===== src/rtl/console_uart_tx.sv =====
// console_uart_tx: FIFO-buffered UART transmitter for the keyboard-to-host path.
// Data width, parity mode, stop-bit count and buffer depth are parameters.
module console_uart_tx #(
    parameter int CLKS_PER_BIT = 868,
    parameter int DATA_BITS    = 8,
    parameter int PARITY       = 0,
    parameter int STOP_BITS    = 1,
    parameter int DEPTH        = 16
) (
    input  logic                     clk100M,
    input  logic                     rst,
    input  logic                     wr_en,
    input  logic [DATA_BITS-1:0]     wr_data,
    output logic                     full,
    output logic [$clog2(DEPTH):0]   count,
    output logic                     overflow,
    input  logic                     clr_overflow,
    output logic                     busy,
    output logic                     uartTx
);
    localparam int AW = $clog2(DEPTH);
    localparam int TW = $clog2(CLKS_PER_BIT);
    localparam int BW = $clog2(DATA_BITS);
    localparam logic [TW-1:0] T_RELOAD = TW'(CLKS_PER_BIT - 1);
    localparam logic [BW-1:0] B_LAST   = BW'(DATA_BITS - 1);
    localparam logic          S_LAST   = 1'(STOP_BITS - 1);
    localparam logic [AW:0]   C_FULL   = (AW + 1)'(DEPTH);

    typedef enum logic [2:0] {
        S_IDLE,
        S_START,
        S_DATA,
        S_PARITY,
        S_STOP
    } state_t;

    logic [DATA_BITS-1:0] mem_q [DEPTH];
    logic [AW-1:0]        wr_ptr_q, wr_ptr_d;
    logic [AW-1:0]        rd_ptr_q, rd_ptr_d;
    logic [AW:0]          count_q, count_d;
    logic                 full_q, full_d;
    logic                 ovf_q, ovf_d;
    state_t               state_q, state_d;
    logic [TW-1:0]        tmr_q, tmr_d;
    logic [BW-1:0]        bit_q, bit_d;
    logic                 stp_q, stp_d;
    logic [DATA_BITS-1:0] shift_q, shift_d;
    logic                 par_q, par_d;
    logic                 tx_q, tx_d;
    logic                 push;
    logic                 pop;
    logic [DATA_BITS-1:0] head;
    logic                 head_par;

    assign push     = wr_en & ~full_q;
    assign head     = mem_q[rd_ptr_q];
    assign head_par = (PARITY == 2) ? ~(^head) : (^head);

    // FIFO pointer, occupancy and sticky overflow next-state
    always_comb begin
        wr_ptr_d = wr_ptr_q;
        rd_ptr_d = rd_ptr_q;
        count_d  = count_q;
        ovf_d    = ovf_q;
        if (push) wr_ptr_d = wr_ptr_q + AW'(1);
        if (pop)  rd_ptr_d = rd_ptr_q + AW'(1);
        unique case ({push, pop})
            2'b10:   count_d = count_q + (AW + 1)'(1);
            2'b01:   count_d = count_q - (AW + 1)'(1);
            default: count_d = count_q;
        endcase
        full_d = (count_d == C_FULL);
        if (clr_overflow)    ovf_d = 1'b0;
        if (wr_en && full_q) ovf_d = 1'b1;
    end

    // Serialiser FSM: bit timing, pops and the registered line level
    always_comb begin
        state_d = state_q;
        tmr_d   = tmr_q;
        bit_d   = bit_q;
        stp_d   = stp_q;
        shift_d = shift_q;
        par_d   = par_q;
        pop     = 1'b0;
        unique case (state_q)
            S_IDLE: begin
                if (count_q != '0) begin
                    pop     = 1'b1;
                    shift_d = head;
                    par_d   = head_par;
                    tmr_d   = T_RELOAD;
                    state_d = S_START;
                end
            end
            S_START: begin
                if (tmr_q == '0) begin
                    tmr_d   = T_RELOAD;
                    bit_d   = '0;
                    state_d = S_DATA;
                end else begin
                    tmr_d = tmr_q - TW'(1);
                end
            end
            S_DATA: begin
                if (tmr_q == '0) begin
                    tmr_d = T_RELOAD;
                    if (bit_q == B_LAST) begin
                        stp_d   = 1'b0;
                        state_d = (PARITY != 0) ? S_PARITY : S_STOP;
                    end else begin
                        bit_d   = bit_q + BW'(1);
                        shift_d = shift_q >> 1;
                    end
                end else begin
                    tmr_d = tmr_q - TW'(1);
                end
            end
            S_PARITY: begin
                if (tmr_q == '0) begin
                    tmr_d   = T_RELOAD;
                    stp_d   = 1'b0;
                    state_d = S_STOP;
                end else begin
                    tmr_d = tmr_q - TW'(1);
                end
            end
            S_STOP: begin
                if (tmr_q == '0) begin
                    tmr_d = T_RELOAD;
                    if (stp_q == S_LAST) begin
                        if (count_q != '0) begin
                            pop     = 1'b1;
                            shift_d = head;
                            par_d   = head_par;
                            state_d = S_START;
                        end else begin
                            state_d = S_IDLE;
                        end
                    end else begin
                        stp_d = 1'b1;
                    end
                end else begin
                    tmr_d = tmr_q - TW'(1);
                end
            end
            default: state_d = S_IDLE;
        endcase
        unique case (state_d)
            S_START:  tx_d = 1'b0;
            S_DATA:   tx_d = shift_d[0];
            S_PARITY: tx_d = par_d;
            default:  tx_d = 1'b1;
        endcase
    end

    // State registers with synchronous reset
    always_ff @(posedge clk100M) begin
        if (rst) begin
            wr_ptr_q <= '0;
            rd_ptr_q <= '0;
            count_q  <= '0;
            full_q   <= 1'b0;
            ovf_q    <= 1'b0;
            state_q  <= S_IDLE;
            tmr_q    <= '0;
            bit_q    <= '0;
            stp_q    <= 1'b0;
            shift_q  <= '0;
            par_q    <= 1'b0;
            tx_q     <= 1'b1;
        end else begin
            wr_ptr_q <= wr_ptr_d;
            rd_ptr_q <= rd_ptr_d;
            count_q  <= count_d;
            full_q   <= full_d;
            ovf_q    <= ovf_d;
            state_q  <= state_d;
            tmr_q    <= tmr_d;
            bit_q    <= bit_d;
            stp_q    <= stp_d;
            shift_q  <= shift_d;
            par_q    <= par_d;
            tx_q     <= tx_d;
        end
    end

    // FIFO storage, written only on an accepted push
    always_ff @(posedge clk100M) begin
        if (push) mem_q[wr_ptr_q] <= wr_data;
    end

    assign full     = full_q;
    assign count    = count_q;
    assign overflow = ovf_q;
    assign busy     = (state_q != S_IDLE);
    assign uartTx   = tx_q;
endmodule

===== config.mk =====
export PLATFORM = ihp-sg13g2
export DESIGN_NAME = console_uart_tx
export DESIGN_NICKNAME = d
export VERILOG_FILES = /design/src/rtl/console_uart_tx.sv
export SDC_FILE = /design/constraint.sdc
export NUM_CORES = 1
export LEC_CHECK = 0
export BUFFER_PORTS_ARGS = -buffer_cell sg13g2_buf_2
export CELL_PAD_IN_SITES_DETAIL_PLACEMENT = 0
export CELL_PAD_IN_SITES_GLOBAL_PLACEMENT = 1
export CORE_ASPECT_RATIO = 1.75
export CORE_MARGIN = 18
export CORE_UTILIZATION = 27
export DETAILED_ROUTE_END_ITERATION = 7
export PLACE_DENSITY = 0.44
export SYNTH_ARGS = -nofsm -noshare
export SYNTH_HDL_FRONTEND = slang
export SYNTH_SLANG_ARGS = --single-unit

===== constraint.sdc =====
create_clock -name clk100M -period 3.9 [get_ports clk100M]
set_clock_uncertainty 0.15 [all_clocks]
set_input_delay 0.78 -clock clk100M [delete_from_list [all_inputs] [get_ports clk100M]]
set_output_delay 0.78 -clock clk100M [all_outputs]
set_load 0.005 [all_outputs]

* Word-level counts from Yosys, hierarchy flattened *
Memory sizes are Yosys's and may differ from the RTL's. A register that Yosys moved wholly into a read port is not among the register bits.
Cells that the tools add are included.

storage, ports and cells
  register bits after elaboration = 42
  memory bits (writable) = 128
  word-level logic and storage cells = 101
  memories = 1

memories
  memory  words  bits a word  read ports  clocked after Yosys merged registers in  write ports  line  text
  mem_q   16     8            1           1                                        1            37    logic [DATA_BITS-1:0] mem_q [DEPTH];

cells by class
  add/sub/neg operators = 6
  equality and inequality tests = 19
  muxes and demuxes = 44
  bitwise gates (word level) = 2
  reduce and logical (&&, ||, !) cells = 16

operator list
  kind                   number
  $mux 8                 5
  $mux 3                 10
  $pmux 8 s3             1
  $mux 10                2
  $pmux 10 s2            1
  $mux 1                 16
  $ne 2x2->1 const B     8
  $pmux 3 s5             1
  $eq 3x2->1 const B     4
  $logic_not 10->1       1
  $pmux 5 s2             1
  $reduce_and 5->1       2
  $sub 10x1->10 const B  1
  $reduce_bool 3->1      3
  $add 4x1->4 const B    2
  $mux 4                 2
  $reduce_xor 8->1       1
  $eq 3x1->1 const B     2
  $eq 3x3->1 const B     2
  $pmux 1 s3             2
  $pmux 3 s2             1
  $reduce_bool 2->1      3
  $add 5x1->5 const B    1
  $eq 5x5->1 const B     1
  other kinds (13)       14

* Longest topological paths before layout *
Gate-level depths: netlist of run 1.

  word-level depth = 8
  mapped depth = 11

* Worst setup path after synthesis of run 1 *
OpenSTA, ideal clock, no wires.

  path kind = input -> register
  from = input wr_en
  to = memory mem_q[3][0]
  arrival = 1.581 ns
  data required time = 3.628 ns
  slack = 2.047 ns
  stages = 6
  cells stage by stage = nor2b_1 > nand3_1 > buf_1 > nor3_1 > buf_1 > mux2_1

on the way
  longest elaborated chain between the ends = 3

RTL lines
  element                       line  text
  from (decl)                   12    input logic wr_en,
  $and 1x1->1                   55    assign push = wr_en & ~full_q;
  $mux 1                        190   if (push) mem_q[wr_ptr_q] <= wr_data;
  $mux 1 (not written as such)  190
  to (decl)                     37

Every way passes these cells.

* Worst setup path in the final report of run 1 *
  from = register tmr_q[0]
  to = register tx_q, in the netlist uartTx

on the way
  longest elaborated chain between the ends = 5
  elaborated cells on any way between the ends = 15
  classes of those cells = eq/ne (3); mux (11); reduce/logical (1)

RTL lines
  element                                          line  text
  from (decl)                                      44    logic [TW-1:0] tmr_q, tmr_d;
  from (signal assigned)                           179   tmr_q <= tmr_d;
  $logic_not 10->1 (*)                             --
  $mux 3 (on tied branches)                        --
  $pmux 3 s5                                       86    unique case (state_q)
  $eq 3x2->1 / $eq 3x1->1 (equally long branches)  149   unique case (state_d)
  $pmux 1 s3 (*)                                   149
  to (signal assigned)                             184   tx_q <= tx_d;
  to (decl)                                        49    logic tx_q, tx_d;

Every way passes the cells marked *; elsewhere a longest branch is shown, timed or not. The select of a mux whose other input is x is not followed.
A chain may end at the register's enable or synchronous reset.

==> impl_metrics.py, run 1 <==
metrics = {
    "placement": {
        "gp_congestion": 0.4463,
        "dp_slack_ps": 1215,
        "io_buffers": 20,
        "dpl.cell_count": 839,
        "dpl.hpwl_um": 21530,
    },
    "route": {
        "antenna_left": 0,
        "detail_route.wl_per_cell_um": 31.55,
        "drt_iter0_drc": 149,
        "wl_metal2_um": 16710,
        "wl_metal4_um": 267,
        "wl_um": 28430,
        "via_count": 5298,
        "vias_per_cell": 5.880,
        "metal3WireLength_um": 11450,
        "drt_first_pass_iters": 4,
        "drc": 0,
    },
    "clock_tree": {
        "clockBufferDepth": 3,
        "insertion_delay_ps": 300,
        "cts_tree": "built",
        "cts_max_level": 5,
        "clock_sinks": 173,
        "clkTransAtPathRegs_ps": 20,
        "clockRootBuffer": "buf_16",
        "hold_buffers": 0,
        "postCtsSetupBuffers": 0,
        "post_cts_resized": 0,
        "cts_buffers": 49,
    },
    "setup_path": {
        "cp-end-kind": "register",
        "path_max_fanout": 7,
        "rrSetupSlack_ps": 1390,
        "required_ps": 3890,
        "cp.arrival_ps": 2500,
        "path_class": "register to register",
        "start_kind": "register",
    },
    "pwr": {
        "netSwitchingFraction_pct": 22.06,
        "power_mw": 6.790,
        "power_switching_mw": 1.498,
        "comb_power_share_pct": 18.8,
        "p_seq_share_pct": 44.1,
        "clockPowerShare_pct": 37.1,
        "cellPowerDensity_mw_per_mm2": 365.8,
        "p_leak_nw": 2409,
        "vdd_drop_max_uv": 2910,
        "p_int_mw": 5.289,
    },
    "sta": {
        "max-slew-margin-rel_pct": 62.06,
        "worst_hold_slack_ps": 142.6,
        "drv_fanout": 1,
        "rsz0062_at_grt": "no",
        "max_slew.worst_pin.slew_ps": 951.2,
        "slew_viol_final": 0,
        "fmax_mhz": 398.5,
        "setup_ws_ps": 1390,
        "finalCriticalPeriod_ps": 2510,
        "finalSetupTns_ps": 0,
        "finalCritPeriodShare_pct": 64.35,
        "hold_violations": 0,
        "setup_viol": 0,
    },
    "logic_synthesis": {
        "synth-seq-cells": 173,
        "synth_cells": 665,
        "ys_types": 32,
        "yosysTopAreaCell": "dfrbpq_1",
        "ys_warn_count": 1,
        "synth.top_cell.area_share_pct": 56.31,
        "syn_area_sq_mm": 0.01505,
        "synthTopCellsByArea": "dfrbpq_1 56%, mux2_1 16%, mux4_1 7.3%",
        "syn_avg_cell_area_sq_um": 22.63,
        "ys_seq_area_share_pct": 56.31,
    },
    "die": {
        "start_util_pct": 27.27,
        "core_region_area_sq_mm": 0.05520,
        "die_w_um": 214.5,
        "ioPinCount": 21,
        "row_count": 82,
        "die_y_um": 348.3,
        "die_area_sq_mm": 0.07471,
        "taps": 0,
    },
    "finish": {
        "drive_above_1_share_pct": 8.546,
        "antennaDiodeCount": 0,
        "layout_common_cells": "173 x dfrbpq_1, 173 x tiehi, 136 x mux2_1, 54 x nor2_1, 49 x buf_16",
        "syn_to_final_growth_pct": 23.34,
        "layout.nets": 902,
        "layoutNonFillerInstCount": 901,
    },
    "global_route": {
        "grt_pass1_wl_um": 43030,
        "grt.overflow.total": 0,
        "use_metal4_pct": 0,
        "antenna_found_initial": 0,
        "grt_pass1_vias": 5715,
        "grt_use_metal3_pct": 7.814,
        "grt.busiest_layer": "Metal2",
        "metal2_usage_pct": 13.94,
        "grt_use_total_pct": 5.298,
        "grt_max_degree": 17,
    },
    "status": {
        "outcome": "complete, but fails checks",
        "violations": "fanout limit",
    },
    "hold_path": {
        "hold_path_class": "register to register",
    },
    "job": {
        "max_cap_violations": 0,
    },
}
## power groups by stage
| stage | logic (mW) | clock network (mW) | registers [mW] |
|---|---|---|---|
| floorplan | 1.02 | 0 | 2.95 |
| global placement | 1.29 | 0 | 3.01 |
| global route | 1.43 | 2.65 | 3.02 |
| finish | 1.27 | 2.52 | 2.99 |
| detailed placement | 1.29 | 0 | 3.01 |
| CTS | 1.30 | 2.57 | 3.00 |
## cell usage after synthesis, drive strengths merged
cell,number
inv,15
nor4,3
nand2,27
a21oi,20
and4,1
nand3,4
mux4,29
xnor2,13
nor2b,8
nand3b,2
mux2,136
and3,2
nand4,4
and2,5
o21ai,27
or2,3
or3,1
nor3,17
dfrbpq,173
tiehi,1
xor2,8
nand2b,17
a221oi,6
nor2,57
a22oi,24
buf,62
## cell families (layout without fill, tap and decap cells)
group / Yosys count / after routing / share of synthesized area, %
XOR/XNOR: 21 / 21 / 2.025
other: 1 / 173 / 0.04822
multiplexers: 165 / 165 / 23.74
AND/OR/NAND/NOR: 151 / 151 / 8.668
AO/OA/AOI/OAI: 77 / 77 / 5.142
flip-flops: 173 / 173 / 56.31
buffers and inverters: 77 / 141 / 4.063
## worst max-delay path, cell delays in order, from the launching register on
cell and delay [ps]:
dfrbpq_1 220, nor3_2 180, nand4_1 370, a221oi_1 750, nor2_2 230, a22oi_1 150, nand2_1 90, nand2_1 40
nand4_1 160
## layout make-up
| type | count | area, sq um |
|---|---|---|
| Inverter | 15 | 81.65 |
| Clock buffer | 49 | 2223 |
| Tie cell | 173 | 1256 |
| Clock inverter | 13 | 70.76 |
| Timing Repair Buffer | 64 | 500.8 |
| Sequential cell | 173 | 8475 |
| Multi-Input combinational cell | 414 | 5957 |
| Fill cell | 3464 | 36630 |
## layer usage
metal	vias to the layer above	part of all wire (%)
Metal3	45	40
Metal4	0	0.94
Metal2	2433	59
Metal1	2820	-
Metal5	-	0
## stage by stage
step                      cell area, sq um  utilization (%)
final                                18560            33.63
after global placement               16270            29.48
after detailed placement             16270            29.48
after floorplan                      16300                -
after CTS                            18560            33.63
after global routing                 18560            33.63
## worst paths after layout
check,startpoint,endpoint,depth (start not counted)
setup / recovery,tmr_q[0],uartTx,8
hold / removal,bit_q[2],bit_q[2],2
setup reg to reg,tmr_q[0],uartTx,8
hold reg to reg,bit_q[2],bit_q[2],2
## sequential cells by signal, summed over array words and instances (netlist names), named ones only
signal and count:
tmr_q 10, wr_ptr_q 4, rd_ptr_q 4, mem_q 128
full 1, state_q 3, par_q 1, uartTx 1
count 5, bit_q 3, overflow 1, shift_q 8
Power figures use the tool's default switching activity.
==> run 2: changes to the inputs <==
Clock period 3.9 ns to 2.6 ns, I/O delays scaled along.
==> impl_metrics.py, run 2 (synthesized netlist as in run 1, its figures left out) <==
metrics = {
    "die": {
        "die_w_um": 214.5,
        "die_y_um": 348.3,
        "die_area_sq_mm": 0.07471,
        "ioPinCount": 21,
        "row_count": 82,
        "core_region_area_sq_mm": 0.05520,
        "start_util_pct": 27.27,
        "taps": 0,
    },
    "route": {
        "via_count": 5324,
        "antenna_left": 0,
        "drt_first_pass_iters": 4,
        "drt_iter0_drc": 214,
        "detail_route.wl_per_cell_um": 31.68,
        "wl_um": 29240,
        "wl_metal4_um": 267,
        "wl_metal2_um": 17920,
        "vias_per_cell": 5.768,
        "drc": 0,
        "metal3WireLength_um": 11050,
    },
    "finish": {
        "multi_input_area_sq_mm": 0.005957,
        "syn_to_final_growth_pct": 24.60,
        "final_cell_area_sq_mm": 0.01875,
        "drive_above_1_share_pct": 9.317,
        "antennaDiodeCount": 0,
        "reg_top3": "mem_q (128), tmr_q (10), shift_q (8)",
        "fill_cells": 3496,
        "largest_reg_flops": 128,
        "max_flop_register": "mem_q",
        "layout_common_cells": "173 x dfrbpq_1, 173 x tiehi, 136 x mux2_1, 57 x buf_1, 54 x nor2_1",
        "layout.nets": 924,
        "final_util_pct": 33.98,
        "seq_area_sq_mm": 0.008475,
    },
    "setup_path": {
        "path_max_fanout": 7,
        "slowest_stage": "nand4_1",
        "cp.arrival_ps": 2150,
        "required_ps": 2630,
        "crit_path_frequent_cell": "nor2_2",
        "crit_buf_inv": 1,
        "cp-end-kind": "register",
        "path_class": "register to register",
        "critical_path.top_delay_family": "simple AND/OR/NAND/NOR gates",
        "crit_chain": "nor3_2 -> nand4_1 -> a221oi_1 -> buf_1 -> nor2_2 -> and4_1 -> a22oi_1 -> xnor2_1 -> nor2_2 -> nor2b_1",
        "cp_slowest_stage_delay_ps": 430,
        "start_kind": "register",
    },
    "sta": {
        "fmax_mhz": 470.2,
        "drv_fanout": 1,
        "hold_violations": 0,
        "finalCritPeriodShare_pct": 81.81,
        "slew_viol_final": 0,
        "rsz0062_at_grt": "no",
        "max_slew.worst_pin.slew_ps": 452.5,
        "finalCriticalPeriod_ps": 2127,
        "finalSetupTns_ps": 0,
        "setup_viol": 0,
        "max-slew-margin-rel_pct": 81.95,
    },
    "clock_tree": {
        "clock_sinks": 173,
        "hold_buffers": 0,
        "clkTransAtPathRegs_ps": 20,
        "cts_max_level": 5,
        "cts_buffers": 49,
        "insertion_delay_ps": 300,
        "postCtsSetupBuffers": 0,
        "clockRootBuffer": "buf_16",
        "clockBufferDepth": 3,
        "cts_tree": "built",
        "post_cts_resized": 0,
    },
    "pwr": {
        "p_int_mw": 7.952,
        "clockPowerShare_pct": 36.9,
        "p_seq_share_pct": 43.9,
        "vdd_drop_max_uv": 5451,
        "comb_power_share_pct": 19.2,
        "power_switching_mw": 2.284,
        "p_leak_nw": 2391,
        "netSwitchingFraction_pct": 22.31,
        "cellPowerDensity_mw_per_mm2": 545.9,
    },
    "placement": {
        "dpl.hpwl_um": 22520,
        "gp_congestion": 0.4482,
        "placed_cell_area_sq_mm": 0.01646,
        "io_buffers": 20,
    },
    "global_route": {
        "grt_pass1_wl_um": 44180,
        "grt.overflow.total": 0,
        "antenna_found_initial": 0,
        "grt_pass1_vias": 5748,
        "grt_use_total_pct": 5.422,
        "grt_max_degree": 17,
    },
    "hold_path": {
        "hold_path_class": "register to register",
    },
    "job": {
        "max_cap_violations": 0,
    },
    "status": {
        "violations": "fanout limit",
        "outcome": "complete, but fails checks",
    },
}
run 2: cell count changes in the layout (fill, tap and decap cells not counted), sizes merged:
cell  change
buf      +22
run 2: routing by layer:
layer	vias up	global-route usage (%)	share of wire [%]
Metal1	2863	-	-
Metal2	2417	14.72	61
Metal3	44	7.632	38
Metal4	0	0	0.91
Metal5	-	0	0
run 2: worst paths after layout:
| check | from | end | slack, ps | depth (start not counted) |
|---|---|---|---|---|
| max reg2reg | tmr_q[0] | full | 470 | 10 |
| min reg2reg | bit_q[2] | bit_q[2] | 140 | 2 |
| max | tmr_q[0] | full | 470 | 10 |
| min | bit_q[2] | bit_q[2] | 140 | 2 |
run 2: worst min-delay path, delay by kind of cell, from the launching register on:
| family | cells | cell delay, ps |
|---|---|---|
| flops | 1 | 170 |
| compound gates | 1 | 50 |
| buf+inv | 1 | 30 |
run 2: area by class of cell:
type                       instances  share of cell area (%)
sequential                       173                   45.19
timing repair buffer              86                   3.686
multi-input combinational        414                   31.76
clock inverter                    13                  0.3773
tie                              173                   6.695
inverter                          15                  0.4354
clock buffer                      49                   11.85
run 2: power groups by stage:
stage | sequential [mW] | clock (mW) | combinational [mW]
after floorplan | 4.42 | 0 | 1.53
after global placement | 4.52 | 0 | 1.99
after detailed placement | 4.53 | 0 | 1.98
after CTS | 4.51 | 3.84 | 2.00
after global routing | 4.54 | 3.96 | 2.18
final | 4.49 | 3.78 | 1.96
run 2: through the flow:
step	std cells	setup slack (ps)	hold slack (ps)	power, mW
floorplan	837	941.5	117.1	5.953
global placement	861	373.8	133.1	6.513
finish	923	473.0	142.2	10.24
global route	923	260.1	161.7	10.68
CTS	923	377.2	145.2	10.34
detailed placement	861	424.3	138.8	6.509
